Note: the PDK is modified. The flow below ran on IHP SG13G2 with a modified .lib file, in which the cells' delays, pin capacitances and power were randomly rescaled. The results are therefore not those of the original IHP SG13G2. The other PDK files (.lef, .gds, wire RC) are unchanged.

===== src/rtl/link_fifo_path.sv =====
// link_fifo_path: byte link receiver. A sender hands bytes over with a
// 4-phase rx_sent/rx_ack handshake. Each accepted byte updates a CRC-8,
// a parity-error counter and a last-byte register, then is queued in a
// DEPTH x 8 FIFO. An egress machine drains the FIFO one byte at a time
// toward a transmitter that reports completion on tx_done.
//
// Handshake semantics:
//   ingress (4-phase): the sender raises rx_sent with rx_data stable; the
//   byte is taken once rx_ack rises; the sender then drops rx_sent and
//   rx_ack follows it low. A new byte may only be offered after rx_ack is
//   low again. While the FIFO is full rx_ack stays low and the byte waits.
//   egress: out_start is a one-cycle request with out_data valid from that
//   cycle on; out_data holds until the transmitter answers with tx_done,
//   and only then may the next byte be loaded.
module link_fifo_path #(
  parameter int DEPTH = 512
) (
  input  logic       clk,
  input  logic       reset,
  input  logic       enable,
  input  logic [7:0] rx_data,
  input  logic       rx_sent,
  output logic       rx_ack,
  input  logic       tx_done,
  output logic [7:0] out_data,
  output logic       out_start,
  output logic [7:0] crc,
  output logic [3:0] err_count,
  output logic [7:0] last_byte,
  output logic [9:0] fifo_count,
  output logic       fifo_empty,
  output logic       fifo_full,
  output logic [1:0] ingStateDbg,
  output logic [1:0] egStateDbg
);

  localparam int AW = $clog2(DEPTH);
  localparam int CW = AW + 1;
  localparam logic [CW-1:0] FULL_COUNT = CW'(DEPTH);

  typedef enum logic [1:0] {
    ING_IDLE    = 2'd0,
    ING_CAPTURE = 2'd1,
    ING_ACK     = 2'd2
  } ingState_t;

  typedef enum logic [1:0] {
    EG_IDLE = 2'd0,
    EG_READ = 2'd1,
    EG_LOAD = 2'd2,
    EG_WAIT = 2'd3
  } egState_t;

  ingState_t ingState;
  egState_t  egState;

  logic          rxSentMeta;
  logic          rxSentSync;
  logic [7:0]    mem [DEPTH];
  logic [AW-1:0] wrPtr;
  logic [AW-1:0] rdPtr;
  logic [CW-1:0] count;
  logic [7:0]    rdData;
  logic          fifoEmpty;
  logic          fifoFull;
  logic          doWr;
  logic          doRd;

  // CRC-8, polynomial 0x07, MSB first, one byte per call.
  function automatic logic [7:0] crc8Next(input logic [7:0] c, input logic [7:0] d);
    logic [7:0] r;
    r = c ^ d;
    for (int i = 0; i < 8; i++) begin
      r = r[7] ? ((r << 1) ^ 8'h07) : (r << 1);
    end
    return r;
  endfunction

  assign fifoEmpty  = (count == '0);
  assign fifoFull   = (count == FULL_COUNT);
  assign fifo_empty = fifoEmpty;
  assign fifo_full  = fifoFull;
  assign fifo_count = 10'(count);

  // A write only happens in CAPTURE, a read only in READ; either is dropped
  // when illegal so pointers and occupancy never move on a blocked access.
  assign doWr = enable && (ingState == ING_CAPTURE) && !fifoFull;
  assign doRd = enable && (egState == EG_READ) && !fifoEmpty;

  assign ingStateDbg = ingState;
  assign egStateDbg  = egState;

  // Two-flop synchronizer for the asynchronous sender strobe; cleared in
  // reset so a strobe seen during reset cannot leak into the handshake.
  always_ff @(posedge clk) begin
    if (reset) begin
      rxSentMeta <= 1'b0;
      rxSentSync <= 1'b0;
    end else begin
      rxSentMeta <= rx_sent;
      rxSentSync <= rxSentMeta;
    end
  end

  // Ingress handshake: capture one byte per rx_sent pulse, then hold the
  // acknowledge until the sender releases its strobe.
  always_ff @(posedge clk) begin
    if (reset) begin
      ingState  <= ING_IDLE;
      rx_ack    <= 1'b0;
      crc       <= 8'h00;
      err_count <= 4'h0;
      last_byte <= 8'h00;
    end else if (enable) begin
      case (ingState)
        ING_IDLE: begin
          if (rxSentSync && !fifoFull) ingState <= ING_CAPTURE;
        end
        ING_CAPTURE: begin
          crc       <= crc8Next(crc, rx_data);
          last_byte <= rx_data;
          if ((^rx_data) && (err_count != 4'hF)) err_count <= err_count + 4'h1;
          rx_ack    <= 1'b1;
          ingState  <= ING_ACK;
        end
        ING_ACK: begin
          if (!rxSentSync) begin
            rx_ack   <= 1'b0;
            ingState <= ING_IDLE;
          end
        end
        default: ingState <= ING_IDLE;
      endcase
    end
  end

  // FIFO storage; contents need no reset because the pointers define validity.
  always_ff @(posedge clk) begin
    if (doWr) mem[wrPtr] <= rx_data;
  end

  // FIFO pointers, occupancy and registered read data.
  always_ff @(posedge clk) begin
    if (reset) begin
      wrPtr  <= '0;
      rdPtr  <= '0;
      count  <= '0;
      rdData <= 8'h00;
    end else begin
      if (doWr) wrPtr <= wrPtr + 1'b1;
      if (doRd) begin
        rdPtr  <= rdPtr + 1'b1;
        rdData <= mem[rdPtr];
      end
      case ({doWr, doRd})
        2'b10:   count <= count + 1'b1;
        2'b01:   count <= count - 1'b1;
        default: count <= count;
      endcase
    end
  end

  // Egress: read one byte, present it with a one-cycle start pulse, and
  // wait for the transmitter before taking the next one.
  always_ff @(posedge clk) begin
    if (reset) begin
      egState   <= EG_IDLE;
      out_start <= 1'b0;
      out_data  <= 8'h00;
    end else begin
      out_start <= 1'b0;
      if (enable) begin
        case (egState)
          EG_IDLE: if (!fifoEmpty) egState <= EG_READ;
          EG_READ: egState <= EG_LOAD;
          EG_LOAD: begin
            out_data  <= rdData;
            out_start <= 1'b1;
            egState   <= EG_WAIT;
          end
          EG_WAIT: if (tx_done) egState <= EG_IDLE;
          default: egState <= EG_IDLE;
        endcase
      end
    end
  end

endmodule


===== config.mk =====
export PLATFORM = ihp-sg13g2
export DESIGN_NAME = link_fifo_path
export DESIGN_NICKNAME = d
export VERILOG_FILES = /design/src/rtl/link_fifo_path.sv
export SDC_FILE = /design/constraint.sdc
export NUM_CORES = 2
export LEC_CHECK = 0
export ABC_AREA = 1
export BUFFER_PORTS_ARGS = -buffer_cell sg13g2_buf_2
export CORE_MARGIN = 24
export CORE_UTILIZATION = 43
export DETAILED_ROUTE_END_ITERATION = 16
export HOLD_SLACK_MARGIN = 0.02
export LIB_FILES = /design/modified/sg13g2_stdcell_typ_1p20V_25C.lib
export PLACE_DENSITY = 0.6
export SETUP_SLACK_MARGIN = 0.05
export SLEW_MARGIN = 20
export SYNTH_ARGS = -nofsm -noshare
export SYNTH_HDL_FRONTEND = slang
export SYNTH_SLANG_ARGS = --single-unit

===== constraint.sdc =====
create_clock -name clk -period 2.8 [get_ports clk]
set_input_delay 0.28 -clock clk [delete_from_list [all_inputs] [get_ports clk]]
set_output_delay 0.28 -clock clk [all_outputs]
set_load 0.03 [all_outputs]

===== ihp-sg13g2_excerpts/config.mk =====
# Some lines of ihp-sg13g2/config.mk
# A value set with ?= is a default, which the design's own settings replace.
export DONT_USE_CELLS += \
sg13g2_lgcp_1 \
sg13g2_sighold \
sg13g2_slgcp_1 \
sg13g2_dfrbp_2
export IO_PLACER_V ?= Metal2
export IO_PLACER_H ?= Metal3
export MIN_ROUTING_LAYER    ?= Metal2
export MAX_ROUTING_LAYER    ?= Metal5

===== ihp-sg13g2_excerpts/tech.lef =====
# Some lines of ihp-sg13g2/lef/sg13g2_tech.lef
LAYER Metal1
  TYPE ROUTING ;
  DIRECTION HORIZONTAL ;
  PITCH 0.42 ;
  WIDTH 0.16 ;
END Metal1
LAYER Metal2
  TYPE ROUTING ;
  DIRECTION VERTICAL ;
  PITCH 0.48 ;
  WIDTH 0.20 ;
END Metal2
LAYER Metal3
  TYPE ROUTING ;
  DIRECTION HORIZONTAL ;
  PITCH 0.42 ;
  WIDTH 0.20 ;
END Metal3
LAYER Metal4
  TYPE ROUTING ;
  DIRECTION VERTICAL ;
  PITCH 0.48 ;
  WIDTH 0.20 ;
END Metal4
LAYER Metal5
  TYPE ROUTING ;
  DIRECTION HORIZONTAL ;
  PITCH 0.42 ;
  WIDTH 0.20 ;
END Metal5
# Some lines of ihp-sg13g2/lef/sg13g2_stdcell.lef
SITE CoreSite
  CLASS CORE ;
  SIZE 0.48 BY 3.78 ;
END CoreSite

===== ihp-sg13g2_excerpts/setRC.tcl =====
# Some lines of ihp-sg13g2/setRC.tcl
# kohm/um and pF/um, for estimates until the routed wires are extracted.
set_layer_rc -layer Metal2 -resistance 2.53519E-03 -capacitance 1.69121E-04
set_layer_rc -layer Metal3 -resistance 1.54329E-03 -capacitance 1.82832E-04
set_layer_rc -layer Metal4 -resistance 6.31424E-04 -capacitance 1.66454E-04
set_layer_rc -layer Metal5 -resistance 6.84051E-04 -capacitance 8.57431E-05
set_wire_rc -signal -resistance 2.07259E-03 -capacitance 1.73072E-04
set_wire_rc -clock -resistance 2.48603E-03 -capacitance 1.44812E-04

===== ihp-sg13g2_excerpts/modified/cells.lib =====
/* modified .lib (not the original values) */
/* An excerpt, not the whole library; the values are the modified ones that the flow read. Cells:
   for some kinds of gate, the type with the most total area after synthesis. It also covers part of
   the worst setup path after synthesis. Delay tables are given for some arcs of that path, cut to
   the rows and columns near its slews and loads. Of an arc's conditions, only those that set its
   delay on the path are kept. The other tables are samples, cut to their first index points.
   Everything else is left out. */
/* /design/modified/sg13g2_stdcell_typ_1p20V_25C.lib (modified) */
library (sg13g2_stdcell_typ_1p20V_25C) {
  delay_model : table_lookup;
  capacitive_load_unit (1,pf);
  leakage_power_unit : "1pW";
  time_unit : "1ns";
  voltage_unit : "1V";
  nom_voltage : 1.2;
  power_lut_template (POWER_7x7ds1) {
    variable_1 : input_transition_time;
    variable_2 : total_output_net_capacitance;
  }
  lu_table_template (TIMING_DELAY_7x7ds1) {
    variable_1 : input_net_transition;
    variable_2 : total_output_net_capacitance;
  }
  power_lut_template (passive_POWER_7x1ds1) {
    variable_1 : input_transition_time;
  }
  cell (sg13g2_a21oi_1) {
    area : 9.072;
    cell_leakage_power : 178.584;
    pin (Y) {
      direction : "output";
      function : "!((A1*A2)+B1)";
      internal_power () {
        related_pin : "B1";
        rise_power (POWER_7x7ds1) {
          index_1 ("0.0186, 0.0966");
          index_2 ("0.001, 0.0234");
          values ( \
            "0.00136696, 0.0016397", \
            "0.00133073, 0.00148801" \
          );
        }
      }
    }
    pin (A1) {
      direction : "input";
      capacitance : 0.00256183;
    }
    pin (A2) {
      direction : "input";
      capacitance : 0.00259207;
    }
    pin (B1) {
      direction : "input";
      capacitance : 0.00244655;
    }
  }
  cell (sg13g2_a21oi_2) {
    area : 14.5152;
    pin (Y) {
      direction : "output";
      function : "!((A1*A2)+B1)";
      timing () {
        related_pin : "B1";
        timing_sense : negative_unate;
        timing_type : combinational;
        when : "(A1 * !A2)";
        cell_fall (TIMING_DELAY_7x7ds1) {
          index_1 ("0.0966, 0.174");
          index_2 ("0.001, 0.0468");
          values ( \
            "0.0489334, 0.148785", \
            "0.0617444, 0.191434" \
          );
        }
      }
    }
    pin (A1) {
      direction : "input";
      capacitance : 0.00494108;
    }
    pin (A2) {
      direction : "input";
      capacitance : 0.00516824;
    }
    pin (B1) {
      direction : "input";
      capacitance : 0.00479409;
    }
  }
  cell (sg13g2_and3_1) {
    area : 12.7008;
    cell_leakage_power : 218.526;
    pin (X) {
      direction : "output";
      function : "(A*B*C)";
      timing () {
        related_pin : "A";
        timing_sense : positive_unate;
        timing_type : combinational;
        cell_rise (TIMING_DELAY_7x7ds1) {
          index_1 ("0.0186, 0.0966, 0.174");
          index_2 ("0.001, 0.0234");
          values ( \
            "0.123164, 0.226746", \
            "0.166729, 0.271011", \
            "0.198443, 0.304828" \
          );
        }
      }
    }
    pin (A) {
      direction : "input";
      capacitance : 0.00248501;
    }
    pin (B) {
      direction : "input";
      capacitance : 0.00246412;
    }
    pin (C) {
      direction : "input";
      capacitance : 0.00247203;
    }
  }
  cell (sg13g2_buf_4) {
    area : 14.5152;
    cell_leakage_power : 425.066;
    pin (X) {
      direction : "output";
      function : "A";
    }
    pin (A) {
      direction : "input";
      capacitance : 0.00322087;
    }
  }
  cell (sg13g2_buf_8) {
    area : 23.5872;
    pin (X) {
      direction : "output";
      function : "A";
      timing () {
        related_pin : "A";
        timing_sense : positive_unate;
        timing_type : combinational;
        cell_fall (TIMING_DELAY_7x7ds1) {
          index_1 ("0.0186, 0.0966, 0.174");
          index_2 ("0.001, 0.1872, 0.312");
          values ( \
            "0.0680841, 0.138871, 0.177446", \
            "0.108214, 0.180307, 0.218947", \
            "0.134932, 0.209362, 0.248019" \
          );
        }
      }
    }
    pin (A) {
      direction : "input";
      capacitance : 0.00745223;
    }
  }
  cell (sg13g2_dfrbpq_1) {
    area : 48.9888;
    cell_leakage_power : 949.56;
    pin (Q) {
      direction : "output";
      function : "IQ";
      timing () {
        related_pin : "CLK";
        timing_sense : non_unate;
        timing_type : rising_edge;
        cell_fall (TIMING_DELAY_7x7ds1) {
          index_1 ("0.0186, 0.0966");
          index_2 ("0.001, 0.0234, 0.039");
          values ( \
            "0.161999, 0.219574, 0.255918", \
            "0.201489, 0.259196, 0.295683" \
          );
        }
      }
    }
    pin (CLK) {
      direction : "input";
      capacitance : 0.00213265;
      internal_power () {
        rise_power (passive_POWER_7x1ds1) {
          index_1 ("0.0186, 0.0966, 0.174");
          values ( \
            "0.00618621, 0.00596988, 0.00598466" \
          );
        }
      }
    }
    pin (D) {
      direction : "input";
      capacitance : 0.00109311;
    }
    pin (RESET_B) {
      direction : "input";
      capacitance : 0.00391673;
    }
    ff (IQ,IQN) {
      clear : "RESET_B'";
      clocked_on : "CLK";
      next_state : "D";
    }
  }
  cell (sg13g2_inv_1) {
    area : 5.4432;
    cell_leakage_power : 59.853;
    pin (Y) {
      direction : "output";
      function : "!(A)";
    }
    pin (A) {
      direction : "input";
      capacitance : 0.00189252;
    }
  }
  cell (sg13g2_inv_2) {
    area : 7.2576;
    pin (Y) {
      direction : "output";
      function : "!(A)";
      timing () {
        related_pin : "A";
        timing_sense : negative_unate;
        timing_type : combinational;
        cell_fall (TIMING_DELAY_7x7ds1) {
          index_1 ("0.0186, 0.0966");
          index_2 ("0.001, 0.0468, 0.078");
          values ( \
            "0.0200712, 0.0831336, 0.123141", \
            "0.039693, 0.136009, 0.179846" \
          );
        }
      }
    }
    pin (A) {
      direction : "input";
      capacitance : 0.00374542;
    }
  }
  cell (sg13g2_mux2_1) {
    area : 18.144;
    cell_leakage_power : 359.655;
    pin (X) {
      direction : "output";
      function : "(!S*A0)+(S*A1)";
      timing () {
        related_pin : "A0";
        timing_sense : positive_unate;
        timing_type : combinational;
        cell_rise (TIMING_DELAY_7x7ds1) {
          index_1 ("0.0186, 0.0966");
          index_2 ("0.001, 0.0234, 0.039");
          values ( \
            "0.0855388, 0.162, 0.210062", \
            "0.12399, 0.200812, 0.248977" \
          );
        }
      }
    }
    pin (A0) {
      direction : "input";
      capacitance : 0.00225225;
    }
    pin (A1) {
      direction : "input";
      capacitance : 0.00233653;
    }
    pin (S) {
      direction : "input";
      capacitance : 0.00409075;
    }
  }
  cell (sg13g2_nand2_1) {
    area : 7.2576;
    pin (Y) {
      direction : "output";
      function : "!(A*B)";
      timing () {
        related_pin : "A";
        timing_sense : negative_unate;
        timing_type : combinational;
        cell_rise (TIMING_DELAY_7x7ds1) {
          index_1 ("0.0186, 0.0966");
          index_2 ("0.001, 0.0234");
          values ( \
            "0.0256713, 0.0981521", \
            "0.0493873, 0.14635" \
          );
        }
      }
    }
    pin (A) {
      direction : "input";
      capacitance : 0.00288593;
    }
    pin (B) {
      direction : "input";
      capacitance : 0.00297812;
    }
  }
  cell (sg13g2_nand3_1) {
    area : 9.072;
    cell_leakage_power : 112.468;
    pin (Y) {
      direction : "output";
      function : "!(A*B*C)";
    }
    pin (A) {
      direction : "input";
      capacitance : 0.00287977;
    }
    pin (B) {
      direction : "input";
      capacitance : 0.00300949;
    }
    pin (C) {
      direction : "input";
      capacitance : 0.00297917;
    }
  }
  cell (sg13g2_nor2_1) {
    area : 7.2576;
    cell_leakage_power : 131.019;
    pin (Y) {
      direction : "output";
      function : "!(A+B)";
      internal_power () {
        related_pin : "B";
        rise_power (POWER_7x7ds1) {
          index_1 ("0.0186, 0.0966");
          index_2 ("0.001, 0.0234");
          values ( \
            "0.00184645, 0.0021918", \
            "0.00177749, 0.00198243" \
          );
        }
      }
    }
    pin (A) {
      direction : "input";
      capacitance : 0.00249336;
    }
    pin (B) {
      direction : "input";
      capacitance : 0.00239363;
    }
  }
  cell (sg13g2_nor3_2) {
    area : 16.3296;
    pin (Y) {
      direction : "output";
      function : "!(A+B+C)";
      timing () {
        related_pin : "B";
        timing_sense : negative_unate;
        timing_type : combinational;
        cell_rise (TIMING_DELAY_7x7ds1) {
          index_1 ("0.0186, 0.0966, 0.174");
          index_2 ("0.001, 0.0468");
          values ( \
            "0.0718142, 0.299028", \
            "0.0990604, 0.331322", \
            "0.115224, 0.360389" \
          );
        }
      }
    }
    pin (A) {
      direction : "input";
      capacitance : 0.00472295;
    }
    pin (B) {
      direction : "input";
      capacitance : 0.00471648;
    }
    pin (C) {
      direction : "input";
      capacitance : 0.00456892;
    }
  }
  cell (sg13g2_o21ai_1) {
    area : 9.072;
    cell_leakage_power : 124.107;
    pin (Y) {
      direction : "output";
      function : "!((A1+A2)*B1)";
      timing () {
        related_pin : "A1";
        timing_sense : negative_unate;
        timing_type : combinational;
        cell_rise (TIMING_DELAY_7x7ds1) {
          index_1 ("0.0186, 0.0966, 0.174");
          index_2 ("0.001, 0.0234");
          values ( \
            "0.104273, 0.348858", \
            "0.148743, 0.39941", \
            "0.177659, 0.442673" \
          );
        }
      }
    }
    pin (A1) {
      direction : "input";
      capacitance : 0.00276467;
    }
    pin (A2) {
      direction : "input";
      capacitance : 0.00273929;
    }
    pin (B1) {
      direction : "input";
      capacitance : 0.0026319;
    }
  }
  cell (sg13g2_or3_1) {
    area : 12.7008;
    cell_leakage_power : 162.158;
    pin (X) {
      direction : "output";
      function : "(A+B+C)";
      timing () {
        related_pin : "A";
        timing_sense : positive_unate;
        timing_type : combinational;
        cell_rise (TIMING_DELAY_7x7ds1) {
          index_1 ("0.0186, 0.0966, 0.174");
          index_2 ("0.001, 0.0234");
          values ( \
            "0.0742399, 0.152027", \
            "0.121258, 0.199499", \
            "0.153225, 0.232721" \
          );
        }
      }
    }
    pin (A) {
      direction : "input";
      capacitance : 0.00243858;
    }
    pin (B) {
      direction : "input";
      capacitance : 0.00237597;
    }
    pin (C) {
      direction : "input";
      capacitance : 0.0022589;
    }
  }
  cell (sg13g2_tiehi) {
    area : 7.2576;
    cell_leakage_power : 109.745;
    pin (L_HI) {
      direction : "output";
      function : "1";
    }
  }
  cell (sg13g2_xnor2_1) {
    area : 14.5152;
    cell_leakage_power : 177.238;
    pin (Y) {
      direction : "output";
      function : "!(A^B)";
      timing () {
        related_pin : "B";
        timing_sense : positive_unate;
        timing_type : combinational;
        when : "A";
        cell_fall (TIMING_DELAY_7x7ds1) {
          index_1 ("0.0186, 0.0966");
          index_2 ("0.001, 0.0234");
          values ( \
            "0.123017, 0.279055", \
            "0.177768, 0.337932" \
          );
        }
      }
    }
    pin (A) {
      direction : "input";
      capacitance : 0.00522826;
    }
    pin (B) {
      direction : "input";
      capacitance : 0.00473213;
    }
  }
}

The following results are with the modified .lib, not the original.
# Cells and area after synthesis, for the excerpt's cell types
# synth_cells_by_type
cell_type	n	area_um2
dfrbpq_1	4168	204185.3
a21oi_1	5455	49487.8
nor2_1	5213	37833.9
buf_4	861	12497.6
nand3_1	1209	10968.0
o21ai_1	980	8890.6
nand2_1	760	5515.8
inv_1	794	4321.9
buf_8	85	2004.9
mux2_1	37	671.3
xnor2_1	31	450.0
nor3_2	8	130.6
and3_1	8	101.6
or3_1	7	88.9
a21oi_2	3	43.5
inv_2	6	43.5
tiehi	1	7.3
other types (18)	2844	26915.3
all cells	22470	364157.8

# Cell delays on the worst setup path before layout
# Ideal clock, no wire load.
# synth_path_start
path_kind	reg2reg
launch_clk_at_ns	0.0000
# synth_path_arcs
cell_type	arc	edge_in_out	in_slew_ns	load_pF	cell_delay_ns
dfrbpq_1	CLK -> Q	rise -> fall	0.0000	0.0331	0.2327
buf_4	A -> X	fall -> fall	0.1128	0.0152	0.1243
nor2_2	A -> Y	fall -> rise	0.0324	0.0060	0.0650
nand2_2	B -> Y	rise -> fall	0.0689	0.0145	0.0913
nor3_2	B -> Y	fall -> rise	0.0670	0.0367	0.2683
nor2b_2	A -> Y	rise -> fall	0.2907	0.0073	0.0863
buf_8	A -> X	fall -> fall	0.0673	0.0118	0.0973
nand2_2	B -> Y	fall -> rise	0.0235	0.0205	0.0617
buf_16	A -> X	rise -> rise	0.0624	0.0429	0.0923
inv_2	A -> Y	rise -> fall	0.0287	0.0073	0.0319
buf_8	A -> X	fall -> fall	0.0222	0.0277	0.0801
nand2_1	A -> Y	fall -> rise	0.0281	0.0052	0.0426
nand2_1	A -> Y	rise -> fall	0.0417	0.0100	0.0867
nor3_2	A -> Y	fall -> rise	0.0801	0.0081	0.1348
a21oi_2	B1 -> Y	rise -> fall	0.1208	0.0091	0.0722
nor4_2	D -> Y	fall -> rise	0.0617	0.0049	0.1104
a21oi_2	B1 -> Y	rise -> fall	0.1328	0.0047	0.0641
xnor2_1	B -> Y	fall -> fall	0.0573	0.0026	0.1614
a21oi_1	A1 -> Y	fall -> rise	0.0794	0.0011	0.0837
# synth_capture
arrival_ns	1.9871
required_time_ns	2.6659
setup_slack_ns	0.6788

The following results are with the modified .lib, not the original.
==> metrics.yaml <==
violations: "max-fanout violations, negative setup slack"
setup_viol: 8
min_delay_path_depth: 1
io_buffers: 58
cpPeakStageDelay_ns: 0.29
grt_max_degree: 17
yosys_warnings: 1
ys_types: 35
hp-start: "rxSentMeta$_SDFF_PP0_"
arrival_ns: 3.44
final_net_count: 29100
reg2reg_from: "rdPtr[2]$_SDFFE_PP0P_"
grt_pass1_wl_um: 1330000
drc: 0
syn_area_sq_mm: 0.364
start_util_pct: 43.3
die_y_um: 968
path_class: "flop to flop"
period_share_pct: 106
cp.required_ns: 3.27
clk_latency_ns: 0.61
hold_viol_final: 0
power.density_mw_per_mm2: 208
clock_skew_ns: 0.0207
worstRegToRegCells: 17
r2r_setup_slack_ns: -0.16
synthCells: 22500
yosys-top-cells-area: "dfrbpq_1, a21oi_1, nor2_1"
drv_slew: 0
numCtsBuffers: 719
synth_most_common_cell: "a21oi_1"
clkSinkCount: 4168
area_delta_synth_final_pct: 20.1
drt_first_pass_iters: 5
first_iter_violations: 10300
slew_headroom_pct: 63.2
die_w_um: 968
grt_pass1_vias: 173000
synth_top_area_share_pct: 56.1
crit_fanout: 8
cts_max_level: 7
critPathSlowestCell: "nor3_2"
synth_area_per_cell_sq_um: 16.2
cpMostUsedCell: "buf_2"
cts_tree: "built"
synth_top_area_cell: "dfrbpq_1"
fmax_mhz: 338
viasPerCell: 5.99
period_needed_ns: 2.96
num-fill-cells: 47700
fp.coreArea_sq_mm: 0.842
num_vias: 174000
synth_flop_cell: "dfrbpq_1"
nWellTaps: 0
hold-path-endpoint: "rxSentSync$_SDFF_PP0_"
cap_violations: 0
wl_per_cell_um: 31.6
die-area_sq_mm: 0.938
synthTopCellsByCount: "a21oi_1, nor2_1, dfrbpq_1, nand3_1, o21ai_1"
drv_fanout: 7
holdWs_ns: 0.272
cts-root-buf: "buf_16"
status: "complete, but fails checks"
fin_ws_ns: -0.163
rows: 242
path_clk_slew_ns: 0.03
dpl.hpwl_um: 712000
path_cells: "buf_8 > buf_4 > buf_4 > buf_2 > buf_1 > nand3_1 > nand3_1 > buf_2 > nand3_1 > a21oi_1 > buf_2 > nor3_1 > nor3_2 > buf_2 > nor3_1 > nor3_1 > nor2_1"
grt_antenna_before_repair: 22
ys_ff_latch: 4168
clockBufferDepth: 5
totalWireLength_um: 919000
gr-total-overflow: 0
setup_tns_ns: -0.816
end_kind: "flop"
hp-class: "flop to flop"
drive_gt1_share_pct: 8.15
worstMarginPinSlew_ns: 0.923
antenna_left: 0
total_leakage_power_nw: 50300
globalplace.congestion: 0.485
pin_count: 59
startpoint_type: "flop"
reg2reg_to: "rdData[4]$_SDFFE_PP0P_"
track_usage_pct: 12.2
rsz0062_at_grt: "true"
yosysSeqAreaShare_pct: 56.1
ir_drop_mv: 9.13
[cell usage in the layout, fill, tap and decap left out, types with 270 or more instances in the layout]
cell type and instances:
a21oi_1 5416, nor2_1 5174, tiehi 4168, dfrbpq_1 4166, buf_1 2715, nand3_1 1209, buf_2 1189, o21ai_1 980
inv_1 791, buf_16 752, nand2_1 743, a22oi_1 323, nor3_1 270
[registers in the layout, summed over array words and instances, names as in the netlist]
register	count
mem	4096
fifo_count	10
rdPtr	9
wrPtr	9
crc	8
last_byte	8
out_data	8
rdData	8
err_count	4
egStateDbg	2
ingStateDbg	2
out_start	1
rxSentMeta	1
rxSentSync	1
rx_ack	1
[cells by family (layout without fill, tap and decap cells)]
| kind of cell | count (synthesis) | count (layout) | share of synthesized area, % |
|---|---|---|---|
| simple gates | 7880 | 7880 | 16.8 |
| xor+xnor | 40 | 40 | 0.159 |
| flops | 4168 | 4168 | 56.1 |
| mux | 37 | 37 | 0.184 |
| buf+inv | 3300 | 5722 | 8.71 |
| compound gates | 7044 | 7044 | 18.1 |
| other cells | 1 | 4173 | 0.00199 |
[metrics by stage]
stage | instances | utilization [%] | setup WS (ns) | instance area [sq um] | power, mW
finish | 29100 | 51.9 | -0.163 | 437000 | 90.9
global route | 29100 | 51.9 | -0.317 | 437000 | 93.8
CTS | 29100 | 51.9 | -0.145 | 436000 | 90.8
detailed placement | 28300 | 47.4 | -0.976 | 399000 | 50.2
global placement | 28300 | 47.4 | -0.949 | 399000 | 50.2
floorplan | 26600 | - | 0.679 | 394000 | 48.3
[where the power goes]
part           internal [mW]  switching, mW
combinational           1.23           3.61
sequential              45.2         0.0646
clock                   23.8           16.8
total                   70.3           20.5
[per-layer routing]
metal | vias to the layer above | track usage (%) | routed length [um]
Metal1 | 87600 | - | -
Metal2 | 82000 | 28.3 | 450000
Metal3 | 4462 | 20.8 | 426000
Metal4 | 93 | 0.507 | 42700
Metal5 | - | 0 | 768
[worst max-delay path: cells and delay by family, from the launching register on]
kind	cells	cell delay, ns
flops	1	0.22
simple gates	8	1.05
buf+inv	8	1.40
compound gates	1	0.15
[what timing repair did]
| item | CTS | global route |
|---|---|---|
| endpoints found under the hold margin | 47 | 0 |
| setup buffers | 28 | 9 |
| gates resized for setup | 618 | 146 |
| setup endpoints to repair | 173 | 452 |
| hold buffers | 22 | 0 |
| pin swaps | 131 | 73 |
[how the worst max path moves through the flow]
stage	start	end	slack, ns	depth (start not counted)
2_1_floorplan	fifo_count[6]$_SDFFE_PP0P_	fifo_count[8]$_SDFFE_PP0P_	0.68	18
3_3_place_gp	rdPtr[0]$_SDFFE_PP0P_	rdData[0]$_SDFFE_PP0P_	-0.95	20
3_5_place_dp	rdPtr[0]$_SDFFE_PP0P_	rdData[0]$_SDFFE_PP0P_	-0.98	20
4_1_cts	rdPtr[0]$_SDFFE_PP0P_	rdData[6]$_SDFFE_PP0P_	-0.14	19
5_1_grt	rdPtr[0]$_SDFFE_PP0P_	rdData[4]$_SDFFE_PP0P_	-0.32	20
6_report	rdPtr[2]$_SDFFE_PP0P_	rdData[4]$_SDFFE_PP0P_	-0.16	17
[layout make-up]
type                            count  area [sq um]  share of cell area [%]
Inverter                          800          4380                    1.00
Clock inverter                      2          21.8                 0.00498
Multi-Input combinational cell  15000        129000                    29.5
Sequential cell                  4168        204000                    46.7
Timing Repair Buffer             4189         36300                    8.30
Antenna cell                        5          27.2                 0.00622
Clock buffer                      731         33100                    7.57
Tie cell                         4168         30200                    6.92
Note: power is estimated with default switching activity, not from simulation.
